This run uses the IHP SG13G2 PDK with a modified .lib file. The gates' delay, capacitance and power values were changed, so the results differ from those of the original IHP SG13G2. The other PDK files (.lef, .gds, wire RC) are unchanged.

$ cat src/rtl/cs_y_collector.sv
// Collects CS Y results after window warm-up into a tagged valid/ready FIFO, with flush/clear handshake.
// Optional running max/min statistics are enabled by defining CS_Y_STATS_EN.
module cs_y_collector #(
  parameter int DEPTH  = 4,
  parameter int WARMUP = 8
) (
  input  logic       clk,
  input  logic       reset,
  input  logic       in_en,
  input  logic [9:0] y_in,
  input  logic       flush,
  output logic [9:0] out_data,
  output logic [7:0] out_seq,
  output logic       out_valid,
  input  logic       out_ready,
  output logic       overflow,
  output logic       cs_clr,
  output logic [9:0] y_max,
  output logic [9:0] y_min
);

  localparam int AW = $clog2(DEPTH);
  localparam int WW = $clog2(WARMUP + 2);
  localparam logic [AW:0]   FULL_CNT = (AW+1)'(DEPTH);
  localparam logic [AW:0]   ONE_CNT  = (AW+1)'(1);
  localparam logic [WW-1:0] WARM_N   = WW'(WARMUP);
  localparam logic [WW-1:0] ONE_W    = WW'(1);

  localparam logic [1:0] IDLE  = 2'd0;
  localparam logic [1:0] FILL  = 2'd1;
  localparam logic [1:0] RUN   = 2'd2;
  localparam logic [1:0] DRAIN = 2'd3;

  typedef struct packed {
    logic [9:0] y;
    logic [7:0] seq;
  } entry_t;

  entry_t          mem [DEPTH];
  entry_t          head;
  logic [AW-1:0]   wptr, rptr;
  logic [AW:0]     count;
  logic [1:0]      state, state_nx;
  logic [WW-1:0]   wcnt, wcnt_nx;
  logic [7:0]      seq;
  logic            accepted, push_req, push_ok, pop, full, drain_done;

  assign accepted   = in_en && (state != DRAIN);
  assign full       = (count == FULL_CNT);
  assign out_valid  = (count != '0);
  assign pop        = out_valid && out_ready;
  assign push_ok    = push_req && (!full || pop);
  // A pop that takes the last entry counts as empty, so DRAIN exits in the same cycle.
  assign drain_done = (state == DRAIN) && (!out_valid || (count == ONE_CNT && pop));

  assign head     = mem[rptr];
  assign out_data = out_valid ? head.y   : '0;
  assign out_seq  = out_valid ? head.seq : '0;

  // NOTE: every output of this always_comb gets a default first, so no latch is inferred.
  always_comb begin
    state_nx = state;
    wcnt_nx  = wcnt;
    push_req = 1'b0;
    case (state)
      IDLE: begin
        if (accepted) begin
          if (WARMUP == 0) begin
            push_req = 1'b1;
            state_nx = RUN;
          end else begin
            wcnt_nx  = ONE_W;
            state_nx = (WARMUP > 1) ? FILL : RUN;
          end
        end
      end
      FILL: begin
        if (accepted && (wcnt < WARM_N)) wcnt_nx = wcnt + 1'b1;
        if (wcnt_nx == WARM_N) state_nx = RUN;
        if (flush) state_nx = DRAIN;
      end
      RUN: begin
        push_req = accepted;
        if (flush) state_nx = DRAIN;
      end
      default: begin
        if (drain_done) begin
          state_nx = IDLE;
          wcnt_nx  = '0;
        end
      end
    endcase
  end

  // NOTE: sequential state uses non-blocking assignments only.
  always_ff @(posedge clk) begin
    if (reset) begin
      state    <= IDLE;
      wcnt     <= '0;
      seq      <= '0;
      wptr     <= '0;
      rptr     <= '0;
      count    <= '0;
      overflow <= 1'b0;
      cs_clr   <= 1'b0;
    end else begin
      state  <= state_nx;
      wcnt   <= wcnt_nx;
      cs_clr <= drain_done;
      if (push_req && full && !pop) overflow <= 1'b1;
      if (push_ok) wptr <= wptr + 1'b1;
      if (pop)     rptr <= rptr + 1'b1;
      case ({push_ok, pop})
        2'b10:   count <= count + 1'b1;
        2'b01:   count <= count - 1'b1;
        default: count <= count;
      endcase
      if (drain_done)   seq <= '0;
      else if (push_ok) seq <= seq + 1'b1;
    end
  end

  // NOTE: storage is not reset; out_data/out_seq are masked by out_valid instead.
  always_ff @(posedge clk) begin
    if (push_ok) mem[wptr] <= '{y: y_in, seq: seq};
  end

`ifdef CS_Y_STATS_EN
  always_ff @(posedge clk) begin
    if (reset || drain_done) begin
      y_max <= '0;
      y_min <= '1;
    end else if (push_ok) begin
      if (y_in > y_max) y_max <= y_in;
      if (y_in < y_min) y_min <= y_in;
    end
  end
`else
  assign y_max = '0;
  assign y_min = '1;
`endif

endmodule

$ cat config.mk
export PLATFORM = ihp-sg13g2
export DESIGN_NAME = cs_y_collector
export DESIGN_NICKNAME = d
export VERILOG_FILES = /design/src/rtl/cs_y_collector.sv
export SDC_FILE = /design/constraint.sdc
export NUM_CORES = 1
export LEC_CHECK = 0
export ABC_AREA = 1
export BUFFER_PORTS_ARGS = -buffer_cell sg13g2_buf_4
export CELL_PAD_IN_SITES_DETAIL_PLACEMENT = 1
export CELL_PAD_IN_SITES_GLOBAL_PLACEMENT = 2
export CORE_ASPECT_RATIO = 1.4
export CORE_UTILIZATION = 35
export DETAILED_ROUTE_END_ITERATION = 16
export LIB_FILES = /design/modified/sg13g2_stdcell_typ_1p20V_25C.lib
export PLACE_DENSITY_LB_ADDON = 0.25
export SETUP_SLACK_MARGIN = 0.4
export SKIP_LAST_GASP = 1
export SYNTH_ARGS = -nofsm -noshare
export SYNTH_HDL_FRONTEND = slang
export SYNTH_SLANG_ARGS = --single-unit
export TNS_END_PERCENT = 100
$ cat constraint.sdc
create_clock -name clk -period 0.8 [get_ports clk]
set_input_delay 0.04 -clock clk [delete_from_list [all_inputs] [get_ports clk]]
set_output_delay 0.04 -clock clk [all_outputs]
set_load 0.1 [all_outputs]
$ cat ihp-sg13g2_excerpts/config.mk
# From ihp-sg13g2/config.mk (excerpt)
# A value set with ?= is a default, which the design's own settings replace.
export DONT_USE_CELLS += \
sg13g2_lgcp_1 \
sg13g2_sighold \
sg13g2_slgcp_1 \
sg13g2_dfrbp_2
export IO_PLACER_V ?= Metal2
export IO_PLACER_H ?= Metal3
export CORE_MARGIN ?= 17.5
export PLACE_DENSITY ?= 0.65
export MIN_ROUTING_LAYER    ?= Metal2
export MAX_ROUTING_LAYER    ?= Metal5
$ cat ihp-sg13g2_excerpts/tech.lef
# From ihp-sg13g2/lef/sg13g2_tech.lef (excerpt)
LAYER Metal1
  TYPE ROUTING ;
  DIRECTION HORIZONTAL ;
  PITCH 0.42 ;
  WIDTH 0.16 ;
END Metal1
LAYER Metal2
  TYPE ROUTING ;
  DIRECTION VERTICAL ;
  PITCH 0.48 ;
  WIDTH 0.20 ;
END Metal2
LAYER Metal3
  TYPE ROUTING ;
  DIRECTION HORIZONTAL ;
  PITCH 0.42 ;
  WIDTH 0.20 ;
END Metal3
LAYER Metal4
  TYPE ROUTING ;
  DIRECTION VERTICAL ;
  PITCH 0.48 ;
  WIDTH 0.20 ;
END Metal4
LAYER Metal5
  TYPE ROUTING ;
  DIRECTION HORIZONTAL ;
  PITCH 0.42 ;
  WIDTH 0.20 ;
END Metal5
# From ihp-sg13g2/lef/sg13g2_stdcell.lef (excerpt)
SITE CoreSite
  CLASS CORE ;
  SIZE 0.48 BY 3.78 ;
END CoreSite
$ cat ihp-sg13g2_excerpts/setRC.tcl
# From ihp-sg13g2/setRC.tcl (excerpt)
# kohm/um and pF/um, for estimates until the routed wires are extracted.
set_layer_rc -layer Metal2 -resistance 2.53519E-03 -capacitance 1.69121E-04
set_layer_rc -layer Metal3 -resistance 1.54329E-03 -capacitance 1.82832E-04
set_layer_rc -layer Metal4 -resistance 6.31424E-04 -capacitance 1.66454E-04
set_layer_rc -layer Metal5 -resistance 6.84051E-04 -capacitance 8.57431E-05
set_wire_rc -signal -resistance 2.07259E-03 -capacitance 1.73072E-04
set_wire_rc -clock -resistance 2.48603E-03 -capacitance 1.44812E-04
$ cat ihp-sg13g2_excerpts/modified/cells.lib
/* Modified .lib (not the original IHP SG13G2 values) */
/* An excerpt, not the whole library; the values are the modified ones that the flow read. Cells:
   for some kinds of gate, the type with the most total area after synthesis of the first run. Some
   cells of the worst setup path after synthesis of the first run are included. Some of that path's
   arcs have their delay table, with only the index points near the path's slews and loads. Of an
   arc's conditions, only those that set its delay on the path are kept. The other tables are
   samples, cut to their first index points. Other cells, attributes and tables are omitted. */
/* /design/modified/sg13g2_stdcell_typ_1p20V_25C.lib (modified) */
library (sg13g2_stdcell_typ_1p20V_25C) {
  delay_model : table_lookup;
  capacitive_load_unit (1,pf);
  leakage_power_unit : "1pW";
  time_unit : "1ns";
  voltage_unit : "1V";
  nom_voltage : 1.2;
  power_lut_template (POWER_7x7ds1) {
    variable_1 : input_transition_time;
    variable_2 : total_output_net_capacitance;
  }
  lu_table_template (TIMING_DELAY_7x7ds1) {
    variable_1 : input_net_transition;
    variable_2 : total_output_net_capacitance;
  }
  power_lut_template (passive_POWER_7x1ds1) {
    variable_1 : input_transition_time;
  }
  cell (sg13g2_a21oi_1) {
    area : 9.072;
    cell_leakage_power : 120.201;
    pin (Y) {
      direction : "output";
      function : "!((A1*A2)+B1)";
      max_capacitance : 0.3;
      timing () {
        related_pin : "A1";
        timing_sense : negative_unate;
        timing_type : combinational;
        cell_fall (TIMING_DELAY_7x7ds1) {
          index_1 ("0.0186, 0.0966, 0.174");
          index_2 ("0.001, 0.0234");
          values ( \
            "0.033959, 0.115478", \
            "0.059024, 0.151607", \
            "0.074705, 0.183383" \
          );
        }
      }
    }
    pin (A1) {
      direction : "input";
      capacitance : 0.00213988;
    }
    pin (A2) {
      direction : "input";
      capacitance : 0.00216514;
    }
    pin (B1) {
      direction : "input";
      capacitance : 0.00204359;
    }
  }
  cell (sg13g2_buf_1) {
    area : 7.2576;
    cell_leakage_power : 77.2219;
    pin (X) {
      direction : "output";
      function : "A";
      max_capacitance : 0.3;
      timing () {
        related_pin : "A";
        timing_sense : positive_unate;
        timing_type : combinational;
        cell_rise (TIMING_DELAY_7x7ds1) {
          index_1 ("0.0186, 0.0966, 0.174");
          index_2 ("0.039, 0.0648");
          values ( \
            "0.103279, 0.150032", \
            "0.125369, 0.172048", \
            "0.139323, 0.186081" \
          );
        }
      }
    }
    pin (A) {
      direction : "input";
      capacitance : 0.00199178;
    }
  }
  cell (sg13g2_dfrbpq_1) {
    area : 48.9888;
    cell_leakage_power : 342.046;
    pin (Q) {
      direction : "output";
      function : "IQ";
      max_capacitance : 0.3;
      timing () {
        related_pin : "CLK";
        timing_sense : non_unate;
        timing_type : rising_edge;
        cell_rise (TIMING_DELAY_7x7ds1) {
          index_1 ("0.0186, 0.0966");
          index_2 ("0.001, 0.0234");
          values ( \
            "0.106292, 0.150658", \
            "0.13184, 0.176597" \
          );
        }
      }
    }
    pin (CLK) {
      direction : "input";
      capacitance : 0.00254811;
      internal_power () {
        rise_power (passive_POWER_7x1ds1) {
          index_1 ("0.0186, 0.0966");
          values ( \
            "0.00839557, 0.00810198" \
          );
        }
      }
    }
    pin (D) {
      direction : "input";
      capacitance : 0.00130605;
    }
    pin (RESET_B) {
      direction : "input";
      capacitance : 0.00467973;
    }
    ff (IQ,IQN) {
      clear : "RESET_B'";
      clocked_on : "CLK";
      next_state : "D";
    }
  }
  cell (sg13g2_inv_1) {
    area : 5.4432;
    cell_leakage_power : 54.1828;
    pin (Y) {
      direction : "output";
      function : "!(A)";
      max_capacitance : 0.3;
      timing () {
        related_pin : "A";
        timing_sense : negative_unate;
        timing_type : combinational;
        cell_rise (TIMING_DELAY_7x7ds1) {
          index_1 ("0.0186, 0.0966");
          index_2 ("0.001, 0.0234");
          values ( \
            "0.0156292, 0.0645216", \
            "0.0302734, 0.096808" \
          );
        }
      }
    }
    pin (A) {
      direction : "input";
      capacitance : 0.00260938;
    }
  }
  cell (sg13g2_mux2_1) {
    area : 18.144;
    cell_leakage_power : 238.949;
    pin (X) {
      direction : "output";
      function : "(!S*A0)+(S*A1)";
      max_capacitance : 0.3;
      timing () {
        related_pin : "S";
        timing_sense : positive_unate;
        timing_type : combinational;
        when : "(!A0 * A1)";
        cell_rise (TIMING_DELAY_7x7ds1) {
          index_1 ("0.0186, 0.0966, 0.174");
          index_2 ("0.001, 0.0234, 0.039");
          values ( \
            "0.0485237, 0.0900912, 0.116303", \
            "0.0680484, 0.10997, 0.136247", \
            "0.082029, 0.124615, 0.150946" \
          );
        }
      }
    }
    pin (A0) {
      direction : "input";
      capacitance : 0.00264152;
    }
    pin (A1) {
      direction : "input";
      capacitance : 0.00274038;
    }
    pin (S) {
      direction : "input";
      capacitance : 0.00479779;
    }
  }
  cell (sg13g2_nand2_1) {
    area : 7.2576;
    cell_leakage_power : 58.4968;
    pin (Y) {
      direction : "output";
      function : "!(A*B)";
      max_capacitance : 0.3;
      timing () {
        related_pin : "A";
        timing_sense : negative_unate;
        timing_type : combinational;
        cell_rise (TIMING_DELAY_7x7ds1) {
          index_1 ("0.0186, 0.0966");
          index_2 ("0.001, 0.0234");
          values ( \
            "0.0154482, 0.059065", \
            "0.0297198, 0.0880688" \
          );
        }
      }
      internal_power () {
        related_pin : "B";
        rise_power (POWER_7x7ds1) {
          index_1 ("0.0186, 0.0966");
          index_2 ("0.001, 0.0234");
          values ( \
            "0.00224424, 0.00241398", \
            "0.00206872, 0.00225736" \
          );
        }
      }
    }
    pin (A) {
      direction : "input";
      capacitance : 0.00239532;
    }
    pin (B) {
      direction : "input";
      capacitance : 0.00247184;
    }
  }
  cell (sg13g2_nor2_1) {
    area : 7.2576;
    cell_leakage_power : 98.679;
    pin (Y) {
      direction : "output";
      function : "!(A+B)";
      max_capacitance : 0.3;
      timing () {
        related_pin : "B";
        timing_sense : negative_unate;
        timing_type : combinational;
        cell_rise (TIMING_DELAY_7x7ds1) {
          index_1 ("0.0186, 0.0966");
          index_2 ("0.039, 0.0648, 0.108, 0.18");
          values ( \
            "0.159946, 0.251833, 0.405752, 0.661999", \
            "0.181896, 0.274138, 0.428315, 0.684858" \
          );
        }
      }
    }
    pin (A) {
      direction : "input";
      capacitance : 0.00288865;
    }
    pin (B) {
      direction : "input";
      capacitance : 0.00277311;
    }
  }
  cell (sg13g2_o21ai_1) {
    area : 9.072;
    cell_leakage_power : 140.57;
    pin (Y) {
      direction : "output";
      function : "!((A1+A2)*B1)";
      max_capacitance : 0.3;
      timing () {
        related_pin : "A1";
        timing_sense : negative_unate;
        timing_type : combinational;
        cell_rise (TIMING_DELAY_7x7ds1) {
          index_1 ("0.0186, 0.0966, 0.174");
          index_2 ("0.001, 0.0234, 0.039");
          values ( \
            "0.0421101, 0.140885, 0.20852", \
            "0.0600694, 0.1613, 0.229113", \
            "0.0717469, 0.178772, 0.246833" \
          );
        }
      }
      internal_power () {
        related_pin : "B1";
        rise_power (POWER_7x7ds1) {
          index_1 ("0.0186, 0.0966, 0.174");
          index_2 ("0.001, 0.0234, 0.039");
          values ( \
            "0.00113925, 0.00148473, 0.0014796", \
            "0.00103608, 0.00132595, 0.00135217", \
            "0.00113583, 0.00122864, 0.00132037" \
          );
        }
      }
    }
    pin (A1) {
      direction : "input";
      capacitance : 0.0032704;
    }
    pin (A2) {
      direction : "input";
      capacitance : 0.00324038;
    }
    pin (B1) {
      direction : "input";
      capacitance : 0.00311334;
    }
  }
  cell (sg13g2_tiehi) {
    area : 7.2576;
    cell_leakage_power : 49.9368;
    pin (L_HI) {
      direction : "output";
      function : "1";
    }
  }
  cell (sg13g2_xnor2_1) {
    area : 14.5152;
    cell_leakage_power : 196.715;
    pin (Y) {
      direction : "output";
      function : "!(A^B)";
      max_capacitance : 0.3;
      timing () {
        related_pin : "A";
        timing_sense : non_unate;
        timing_type : combinational;
        cell_rise (TIMING_DELAY_7x7ds1) {
          index_1 ("0.0186, 0.0966");
          index_2 ("0.001, 0.0234");
          values ( \
            "0.0337256, 0.115577", \
            "0.0508014, 0.135521" \
          );
        }
      }
    }
    pin (A) {
      direction : "input";
      capacitance : 0.00545314;
    }
    pin (B) {
      direction : "input";
      capacitance : 0.00493566;
    }
  }
}
The following results are with the modified .lib, not the original.
; ---- Word level (Yosys, flattened, before mapping)
; Memories as Yosys holds them, arrays and structs flattened. A register that Yosys moved wholly into a read port is not among the register bits.
; Cells that the tools add are included.
; W data, S select, Z words.
[totals]
out_inout_bits = 41
register_bits = 23
elab_cells = 69
memories = 1
input_bits = 15
ram_bits = 72
[mem_list]
columns = memory, depth, width, rd, rd_clocked_by_memory_dff, wr, line_no
row1 = mem, 4, 18, 1, 1, 1, 39  ; entry_t mem [DEPTH];
[classes]
addsub = 6
n_reduce_logical = 21
n_eq_ne = 12
n_mux = 19
bitwise_logic = 1
n_lt_le_gt_ge = 1
[op_table]
columns = op, n
row1 = $mux W4, 4
row2 = $mux W2, 7
row3 = $pmux W4 S3, 1
row4 = $mux W10, 1
row5 = $add A8 B1 Y8 const B, 1
row6 = $logic_and A1 B1 Y1, 8
row7 = $mux W8, 1
row8 = $eq A2 B2 Y1 const B, 3
row9 = $ne A2 B2 Y1 const B, 3
row10 = $pmux W2 S3, 1
row11 = $pmux W3 S2, 1
row12 = $reduce_bool A3 Y1, 2
row13 = $add A2 B1 Y2 const B, 2
row14 = $add A4 B1 Y4 const B, 1
row15 = $eq A2 B1 Y1 const B, 2
row16 = $eq A4 B4 Y1 const B, 1
row17 = $lt A4 B4 Y1 const B, 1
row18 = $reduce_and A4 Y1, 1
row19 = $reduce_bool A4 Y1, 1
row20 = $add A3 B1 Y3 const B, 1
row21 = $eq A3 B1 Y1 const B, 1
row22 = $eq A3 B3 Y1 const B, 1
row23 = $logic_not A1 Y1, 3
row24 = $mux W1, 3
row25 = other kinds (8), 9

; ---- Longest topological paths before layout
; Gate-level depths: netlist of the first run.
[logic_depth]
ltp_word = 9
mapped_depth = 12
ltp_nobuf = 12

; ---- Worst setup path after synthesis of the first run
; No wires, ideal clock.
[synth_timing]
kind = register -> output
start = register with a tool-made name
end = output out_data[4]
slack_ps = -44
n_path_buf = 2
arrival_time_ps = 804
required_ps = 760
path_stages_with_launch = 6
path_cell_list = dfrbpq_1 -> buf_2 -> buf_1 -> mux2_1 -> a21oi_1 -> nor2_1
[synth_lines]
columns = element, line_no
row1 = to (decl), 12  ; output logic [9:0] out_data,

; ---- Final worst setup path of the first run
[layout_timing]
start = register state[1]
end = memory mem[1][4] (netlist name)
[layout_between]
elab_chain_len = 6
elab_cells_between_ends = 7
cone_classes = eq/ne (2) / mux (3) / reduce/logical (2)
[layout_lines]
columns = element, line_no
row1 = from (decl), 43  ; logic [1:0] state, state_nx;
row2 = from (signal assigned), 107  ; state <= state_nx;
row3 = $ne A2 B2 Y1, 48  ; assign accepted = in_en && (state != DRAIN);
row4 = $logic_and A1 B1 Y1, 48
row5 = $mux W1 *, 65  ; case (state)
row6 = $logic_and A1 B1 Y1 *, 52  ; assign push_ok = push_req && (!full || pop);
row7 = $mux W1 *, 125  ; if (push_ok) mem[wptr] <= '{y: y_in, seq: seq};
row8 = $mux W1 (implied by the code) *, 125
row9 = to (decl), 39
; Mark *: on every way between the ends. The rest lies on a longest branch, timed or not.

; ---- Cells and area after synthesis of the first run, for the excerpt's cell types
[synth_cell_usage]
columns = cell_type, n, total_area_um2
row1 = dfrbpq_1, 97, 4751.9
row2 = o21ai_1, 76, 689.5
row3 = nand2_1, 87, 631.4
row4 = nor2_1, 85, 616.9
row5 = mux2_1, 18, 326.6
row6 = a21oi_1, 30, 272.2
row7 = buf_1, 30, 217.7
row8 = inv_1, 38, 206.8
row9 = xnor2_1, 4, 58.1
row10 = tiehi, 1, 7.3
row11 = other types (20), 90, 1075.8
row12 = total, 556, 8854.2

; ---- Slew, load and delay along the worst setup path after synthesis of the first run
; No wires, ideal clock.
[synth_path_start]
kind = register -> output
launch_clk_at_ns = 0.0000
[synth_arcs]
columns = cell_type, pins, edge_in_out, input_slew_ns, fanout, output_load_pF, cell_delay_ns
row1 = dfrbpq_1, CLK->Q, rise->rise, 0.0000, 1, 0.0023, 0.1029
row2 = buf_2, A->X, rise->rise, 0.0152, 10, 0.0378, 0.0719
row3 = buf_1, A->X, rise->rise, 0.0562, 10, 0.0484, 0.1310
row4 = mux2_1, S->X, rise->rise, 0.1330, 1, 0.0021, 0.0767
row5 = a21oi_1, A1->Y, rise->fall, 0.0173, 1, 0.0027, 0.0397
row6 = nor2_1, B->Y, fall->rise, 0.0359, 1, 0.1000, 0.3822
[synth_path_end]
arrival_time_ns = 0.8045
required_ns = 0.7600
slack_ns = -0.0445

The following results are with the modified .lib, not the original.
==> results.txt, run 1 <==
- Between clock sinks in the finished design, the worst skew comes to 0.0118 ns.
- Leading cell types in the layout, fill and taps excluded: sg13g2_tiehi, sg13g2_dfrbpq_1, sg13g2_o21ai_1, sg13g2_buf_8, sg13g2_nor2_2
- Clock-pin slew was measured on the worst setup and hold paths at 0.02 ns.
* Antenna Diode Count: 0
* Library cell occupying the most area in the post-synthesis netlist: sg13g2_dfrbpq_1
- Count of cell types in the netlist: 30
- The worst hold path belongs to the class in2reg.
* Combined area of all synthesized cells: 8850 um2
- By startpoint and endpoint, the worst setup path is classified as reg2reg.
- Tot GR Track Use: 7.09%
* First-pass GRT wire length: 30.0 mm
* Setup repair after global routing missed its margin: true
- Leakage power total: 596 nW
- Util after Layout: 56.9%
- Dividing the final minimum period by the clock period gives 97.5%.
- The detailed router placed 4,251 vias in this run.
* Die Height: 223 um
* Crit path required time: 0.89 ns
- For this run, the number of standard cells in the final layout without fillers is 836.
- Entering global routing, the biggest net connects 17 pins.
- Insertion delay of the later-clocked pin in the worst-skew pair: 0.18 ns
- In this run the power density over the cells is 1170 nW/um2.
- STA classifies the critical path startpoint as a register.
- For this run, the number of Yosys warnings is 1.
- The flow inserted 0 tap cells.
- Vias in the first global route: 4,467
* Pins Over Slew Limit: 0
- Number of fill cells: 1,602
* Tightest slew margin relative to the limit: 93.6%
- The run finished, with violations left.
- Starting DRT DRC Count: 199
- At the end of the flow, the number of nets in the layout was 838.
- Total area of multi-input combinational cells: 3890 um2
- The max-fanout violation count came to 1.
- Fraction of synthesized cell area taken by the top area cell type: 53.7%
- Counting the buffers created by CTS gives 17.
* Post-synthesis sequential element count: 97
- Synthesis handed over a netlist of 556 instances.
- The most used flip-flop cell after synthesis is sg13g2_dfrbpq_1.
* Signed area change from the synthesized netlist to the final layout: 59.4%
- The checks that failed: fanout limit.
- After detailed routing, the average wire length per cell comes to 24.4 um.
* Clock Tree Root: sg13g2_buf_8
* Remaining DRCs: 0
* Total congestion overflow: 0
* # IOs: 56
- Residual antenna-violating net count after detailed routing: 0
- CP arrival: 0.87 ns
- Horizontal die dimension: 169 um
- Dominant cells by area after synthesis: sg13g2_dfrbpq_1, sg13g2_o21ai_1, sg13g2_nand2_1
- Number of hold violations in the final report: 0
* Length of the first detailed-routing pass in iterations: 6
- Post-layout min period: 0.780 ns
- The slowest stage of the critical path belongs to the cell sg13g2_dfrbpq_2.
- Wire segments on Metal3 add up to 6.93 mm in the final route.
- Most common cell after layout, fill and taps aside: sg13g2_tiehi
- At the end of routability-driven placement, the weighted congestion stood at 0.476.
- Maximum fanout along the worst path: 3
- Worst slack at placement: -0.0261 ns
- TritonCTS clock tree: built
- Setup slack closes at 0.0202 ns.
* Clock Tree Buf Depth: 2
- Total die area: 37,800 um2
- Largest incremental delay on the critical path: 0.13 ns
- Using the TritonRoute via totals, the vias-per-cell ratio works out to 5.08.
* Transition time at the pin with the least slew margin: 0.161 ns
- After legalization and detailed placement, the total HPWL measured 13.1 mm.
- Based on the critical path, the design can be clocked at up to 1280 MHz.
* Final WL: 20.4 mm
- STA classifies the critical path endpoint as a register.
- Placeable core region: 24,800 um2
- Metal4 WL post-DR: 190 um
* Share of post-route cells with drive strength above 1: 37.7%
* Post-placement cell count: 707
- Final setup viols: 0
* Sequential cell area fraction in the yosys report: 53.7%
- Max-capacitance violation count: 0
- The H-tree was split into 4 levels.
- Port-buffer cells: 35
* Highest ir drop seen on vdd: 20,500 uV
- Effective utilization at floorplan: 35.7%
* Avg Synthesized Cell Area: 15.9 um2
* Worst slack on hold paths: 0.0262 ns
- Register Area: 4760 um2
* Total chip power: 16.5 mW
- Walking the worst path, the cells encountered are inv_4, nor2_2, inv_2, nor2_2, nand2_2, buf_1, buf_2, nor2_2, nand2_2, buf_8, buf_8, buf_8, o21ai_1.
- Reg2reg setup slack: 0.02 ns
- Core Rows: 49
- The clock drives 97 sinks.
* Initial antenna violation count: 0
* Metal2 Wirelength: 13.3 mm
## critical path: cells and delay by family, from the launching register on
family	cells	cell delay, ns
buffers and inverters	7	0.27
and+or+nand+nor	5	0.25
DFF	1	0.13
AOI/OAI and AO/OA	1	0.05
## cell type report
class | count | area share [%]
sequential | 97 | 33.8
multi-input combinational | 363 | 27.6
timing repair buffer | 184 | 24.6
tie | 117 | 6.02
clock buffer | 17 | 5.31
inverter | 43 | 2.20
clock inverter | 15 | 0.578
## where the power goes
part           internal, mW  switching [mW]
logic                  2.95            3.63
clock network          2.49            1.45
registers              5.67           0.252
## registers in the layout, summed over array words and instances, names as in the netlist, named ones only
name,cells
mem,72
seq,8
wcnt,4
count,3
rptr,2
state,2
wptr,2
cs_clr,1
overflow,1
## synthesized netlist by cell type (6+ instances only)
cell              n
sg13g2_dfrbpq_1  97
sg13g2_nand2_1   87
sg13g2_nor2_1    85
sg13g2_o21ai_1   76
sg13g2_inv_1     38
sg13g2_a21oi_1   30
sg13g2_buf_1     30
sg13g2_nor3_1    30
sg13g2_mux2_1    18
sg13g2_buf_4     11
sg13g2_buf_8      7
sg13g2_nand3_1    6
sg13g2_nor2b_1    6
## metal layers
layer,up-vias,share of wire [%],global-route usage (%)
Metal5,-,0,0
Metal4,0,0.93,0
Metal3,36,34,9.23
Metal2,1907,65,20.5
Metal1,2308,-,-
## metrics by stage
stage	cell area, um2	setup TNS [ns]
3_5_place_dp	10400	-0.0467
4_1_cts	13300	0
2_1_floorplan	10400	0
6_report	14100	0
5_1_grt	14100	-0.0947
3_3_place_gp	10400	0
## cell families after synthesis
| group | after synthesis | share of synthesized area [%] |
|---|---|---|
| AND/OR/NAND/NOR | 229 | 20.5 |
| AO/OA/AOI/OAI | 110 | 11.4 |
| flip-flops | 97 | 53.7 |
| buffers and inverters | 94 | 9.63 |
| multiplexers | 18 | 3.69 |
| XOR/XNOR | 6 | 0.984 |
| other | 2 | 0.164 |
## worst paths after layout
kind,startpoint,endpoint,depth (start not counted)
max,state[1],mem[1][4],13
min reg2reg,mem[3][16],mem[3][16],2
max reg2reg,state[1],mem[1][4],13
min,reset,state[1],3
## repair_timing
action                                 CTS  global route
gates resized for setup                197            80
endpoints found under the hold margin    6             2
hold buffers                             1             1
pin swaps                               34            33
setup endpoints to repair              118           118
setup buffers                           67            28
No activity file was read; power rests on OpenSTA's default activity.
==> run 2: changes to the inputs <==
- BUFFER_PORTS_ARGS: -buffer_cell sg13g2_buf_4 -> -buffer_cell sg13g2_buf_2
The following results are with the modified .lib, not the original.
==> results.txt, run 2 (synthesized netlist as in run 1, its figures left out) <==
- On the critical path, the stage with the largest delay is an instance of sg13g2_dfrbpq_2.
- Final Skew: 0.0131 ns
- In this run the power density over the cells is 1190 nW/um2.
- CP arrival: 0.87 ns
* Number of vias per cell: 5.21
- Across the run, the number of max-cap violations was 0.
- After filler insertion, the fill cell instance count of the layout stands at 1,646.
- The initial antenna violation count is 0.
* Post-layout min period: 0.780 ns
* Pin count of the biggest net entering global routing: 17
- Clock Tree Root: sg13g2_buf_8
- The number of max-slew violations in the final report was 0.
- Number of buffers inserted during clock tree synthesis: 17
* Antenna Diode Count: 0
- Cell area after placement: 10,500 um2
- Highest ir drop seen on vdd: 44,900 uV
- The final count of hold timing violations came to 0.
- # IOs: 56
- Tightest slew margin relative to the limit: 94.7%
- The final reports fail on fanout limit.
- Starting DRT DRC Count: 167
* Share of post-route cells with drive strength above 1: 34.0%
- Smallest setup slack after layout: 0.0200 ns
- In this run the tool buffered the top-level ports with 35 buffer cells.
- The count of nets left with antenna violations once routing finished came out at 0.
- The number of global-route vias before repair was 4,434.
- Of all nets on the critical path, the largest fanout is 8.
* Util after Layout: 54.0%
- After clock tree synthesis, the clock-pin slew on the worst setup and hold paths is 0.02 ns.
* Total chip power: 15.9 mW
- Classification of the worst setup path: reg2reg
- The critical path goes through inv_4, nor2_2, inv_2, nor2_2, nand2_2, buf_2, inv_4, nand3_1, buf_8, buf_4, buf_16, o21ai_1.
- Horizontal die dimension: 169 um
- The routed layout has 4,218 vias.
- Effective utilization at floorplan: 35.7%
- The clock passes through at most 2 buffers.
* Achievable clock frequency: 1280 MHz
- Among cell families on the critical path, the largest total delay comes from buffers and inverters.
* Element type at the critical path end: register
- Tot GR Track Use: 7.06%
- The floorplan step defined a core boundary enclosing 24,800 um2.
- mem holds more flip-flops than any other register.
- Max-fanout violation count: 1
- Placer congestion estimate: 0.473
- At the placement stage, the worst setup path has a slack of 0.0329 ns.
- At the worst endpoint, the required time is 0.89 ns.
* Leakage power total: 622 nW
- Of the available clock period, the critical path in the final layout requires 97.5%.
- The tree built by TritonCTS fans out to 97 sinks.
- Flip-flop count of the largest register, all copies and words added: 72
* Remaining DRCs: 0
- Level count of the clock H-tree: 4
- On the worst path, the slowest cell contributes a delay of 0.14 ns.
- DR WL/cell: 24.5 um
* Top Registers: mem x72, seq x8, wcnt x4
* CP startpoint kind: register
* Insertion delay of the later-clocked pin in the worst-skew pair: 0.18 ns
- For this run, the post-layout net count is 812.
- Together, buffers and inverters on the worst path number 7.
- The first global-routing pass estimated 29.9 mm of wire.
* Die Height: 223 um
* Core Rows: 49
* Setup repair after global routing missed its margin: true
- Final setup viols: 0
- TritonCTS built the clock tree.
- The worst hold path belongs to the class in2reg.
* Signed area change from the synthesized netlist to the final layout: 51.4%
- Run status: finished, violations left
- TAP cells: 0
- Length of the first detailed-routing pass in iterations: 4
* Final WL: 19.8 mm
- Total die area: 37,800 um2
- Most common cell after layout, fill and taps aside: sg13g2_tiehi
- With fillers left out, the area of the finished cells amounts to 13,400 um2.
* Leading cell types in the layout, fill and taps excluded: sg13g2_tiehi, sg13g2_dfrbpq_1, sg13g2_o21ai_1, sg13g2_nand2_1, sg13g2_buf_8
- Transition time at the pin with the least slew margin: 0.133 ns
- The total overflow left after global routing is 0.
- After legalization and detailed placement, the total HPWL measured 13.2 mm.
-- run 2: final cells by class --
cell class	count	area (um2)	share of cell area, %
tie	117	849	6.34
multi-input combinational	363	3790	28.3
inverter	43	308	2.30
clock buffer	17	749	5.59
sequential	97	4770	35.6
clock inverter	15	81.6	0.609
timing repair buffer	158	2860	21.3
-- run 2: metrics by stage --
| step | cells | hold slack (ns) | TNS (ns) |
|---|---|---|---|
| final | 810 | 0.0209 | 0 |
| after global routing | 810 | 0.00786 | -0.381 |
| after CTS | 786 | 0.000982 | 0 |
| after detailed placement | 706 | 0.170 | 0 |
| after global placement | 706 | 0.168 | 0 |
| after floorplan | 671 | 0.0778 | 0 |
-- run 2: worst register-to-register path: stages (launching register included) --
cell and delay (ns):
sg13g2_dfrbpq_2 0.14, sg13g2_inv_4 0.02, sg13g2_nor2_2 0.04, sg13g2_inv_2 0.03, sg13g2_nor2_2 0.03, sg13g2_nand2_2 0.05, sg13g2_buf_2 0.06, sg13g2_inv_4 0.02
sg13g2_nand3_1 0.07, sg13g2_buf_8 0.08, sg13g2_buf_4 0.05, sg13g2_buf_16 0.04, sg13g2_o21ai_1 0.06
-- run 2: worst paths after layout --
kind,startpoint,endpoint,slack (ns),depth (start not counted)
setup / recovery,state[1],mem[2][9],0.02,12
hold / removal,y_in[7],mem[3][15],0.02,3
hold reg to reg,mem[3][2],mem[3][2],0.18,2
setup reg to reg,state[1],mem[2][9],0.02,12
-- run 2: timing repair --
action	4_1_cts	5_1_grt
resized for setup	151	57
setup endpoints to repair	118	118
hold endpoints to repair	6	4
setup buffers	47	22
cloned	0	0
hold buffers	1	2
pin swaps	24	33
-- run 2: power breakdown --
group / internal (mW) / switching [mW]
Clock: 2.49 / 1.45
Sequential: 5.68 / 0.248
Combinational: 2.55 / 3.51
Total: 10.7 / 5.20
-- run 2: layer usage --
metal   track usage [%]  wire [um]  vias to the layer above
Metal5                0          0                        -
Metal4                0        285                        0
Metal3             9.08       6980                       43
Metal2             20.6      12600                     1927
Metal1                -          -                     2248
==> run 3: changes to the inputs <==
- CELL_PAD_IN_SITES_DETAIL_PLACEMENT: 1 -> unset
- CELL_PAD_IN_SITES_GLOBAL_PLACEMENT: 2 -> unset
- CORE_UTILIZATION: 35 -> 53
The following results are with the modified .lib, not the original.
==> results.txt, run 3 (synthesized netlist as in run 1, its figures left out) <==
* Die Height: 188 um
- Post-layout min period: 0.782 ns
- Cell area after placement: 10,300 um2
- Maximum fanout along the worst path: 5
* Total die area: 27,100 um2
- Register with the most flip-flops: mem
- On the worst path, the slowest cell contributes a delay of 0.13 ns.
- For this design, the slowest cell found on the critical path is sg13g2_dfrbpq_2.
- Vias in the first global route: 4,346
* Port-buffer cells: 35
* Remaining DRCs: 0
* Final WL: 22.8 mm
* # IOs: 56
- The finished cells cover 13,700 um2.
- Most common cell after layout, fill and taps aside: sg13g2_tiehi
* Total congestion overflow: 0
- TritonCTS clock tree: built
- Violations in the final reports: fanout limit
- Chain of cells forming the critical path: inv_4, nor2_2, inv_2, nor2_2, nand2_2, buf_2, inv_4, nand3_1, buf_8, buf_8, o21ai_1
- The initial antenna violation count was 0.
* Insertion delay of the later-clocked pin in the worst-skew pair: 0.18 ns
- Residual antenna-violating net count after detailed routing: 0
- Pin count of the biggest net entering global routing: 17
* Signed area change from the synthesized netlist to the final layout: 55.1%
- The initial utilization of the core area, before any placement, comes to 53.7%.
* Max-capacitance violation count: 0
* Top Registers: mem x72, seq x8, wcnt x4
* Flip-flop count of the largest register, all copies and words added: 72
- Tot GR Track Use: 9.61%
- The first global-routing pass estimated 29.7 mm of wire.
* CP startpoint kind: register
* Length of the first detailed-routing pass in iterations: 5
- Transition time at the pin with the least slew margin: 0.153 ns
- Final setup viols: 0
- Number of sinks on the clock net: 97
- In this run the power density over the cells is 1220 nW/um2.
- Tightest slew margin relative to the limit: 93.9%
* Run status: finished, violations left
- Post-detail-place hpwl: 11.9 mm
- Level count of the clock H-tree: 4
* Share of post-route cells with drive strength above 1: 38.7%
* Net total in the final layout: 832
- Clock tree synthesis inserted a total of 17 buffers.
* Core Rows: 40
- The layout has 491 filler cells.
* Crit path required time: 0.87 ns
* Setup repair after global routing missed its margin: true
- Final Skew: 0.00677 ns
- The core region is 16,500 um2.
- After clock tree synthesis, the clock-pin slew on the worst setup and hold paths is 0.02 ns.
- The worst setup path is captured at a register.
- The max-fanout violation count came to 1.
* Highest ir drop seen on vdd: 15,400 uV
- After detailed routing, the average wire length per cell comes to 27.5 um.
- Clock tree synthesis selected as its root buffer the cell sg13g2_buf_8.
- Number of vias per cell: 5.90
- The critical path is of the reg2reg type.
* Final cell count without fillers: 830
- 0 antenna diodes ended up in the layout.
* Pins Over Slew Limit: 0
- Clock Tree Buf Depth: 2
- In this run the register-to-register setup slack is 0.02 ns.
* Post-Route Setup TNS: 0 ns
* Hold crit path type: in2reg
- Leading cell types in the layout, fill and taps excluded: sg13g2_tiehi, sg13g2_dfrbpq_1, sg13g2_o21ai_1, sg13g2_buf_1, sg13g2_nor2_2
* Placer congestion estimate: 0.473
- Starting DRT DRC Count: 369
* Leakage power total: 269 nW
* Ratio of final minimum period to clock period: 97.8%
- Achievable clock frequency: 1280 MHz
- The number of placed instances, taps included, is 700.
- Number of hold violations in the final report: 0
- The floorplan step set the die width to 144 um.
* CP arrival: 0.86 ns
- Tap insertion was completed with 0 tapcells.
* Overall via count from detail_route: 4,898
-- run 3: area by class of cell --
| type | count | area, um2 | area share (%) |
|---|---|---|---|
| tie cells | 117 | 849 | 6.18 |
| inverters | 43 | 310 | 2.26 |
| clock buffers | 17 | 749 | 5.46 |
| multi-input cells | 363 | 3960 | 28.8 |
| clock inverters | 15 | 81.6 | 0.594 |
| repair buffers | 178 | 3020 | 22.0 |
| flip-flops and latches | 97 | 4770 | 34.7 |
-- run 3: where the power goes --
group | switching, mW | internal [mW]
combinational | 3.85 | 2.96
sequential | 0.293 | 5.68
clock | 1.44 | 2.49
-- run 3: worst paths after layout --
kind / startpoint / end / cells past startpoint
min: reset / state[1] / 3
min reg2reg: mem[2][17] / mem[2][17] / 2
max reg2reg: state[1] / mem[2][0] / 11
max: state[1] / mem[2][0] / 11
-- run 3: metrics by stage --
stage          hold slack [ns]  setup slack [ns]  utilization, %  total power [mW]
2_1_floorplan           0.0778             0.135               -              9.69
3_3_place_gp             0.145            0.0407            62.6              10.2
3_5_place_dp             0.149          -0.00630            62.6              10.3
4_1_cts                0.00920            0.0877            78.4              15.5
5_1_grt                0.00457           -0.0293            83.4              17.3
6_report                0.0218            0.0179            83.4              16.7
-- run 3: critical path: cells and delay by family (launching register included) --
family	cells	cell delay, ns
AOI/OAI and AO/OA	1	0.10
buffers and inverters	6	0.23
and+or+nand+nor	4	0.22
DFF	1	0.13
-- run 3: metal layers --
layer	vias up	part of all wire, %	wire (um)	GRT usage (%)
Metal1	2294	-	-	-
Metal2	2301	59	13500	28.8
Metal3	297	30	6930	11.0
Metal4	6	10	2340	1.10
Metal5	-	0.070	16	0
-- run 3: what timing repair did --
action | in CTS | in global routing
setup buffers | 66 | 31
setup endpoints to repair | 118 | 118
hold buffers | 1 | 0
pin swaps | 42 | 44
hold endpoints to repair | 2 | 0
resized for setup | 189 | 75
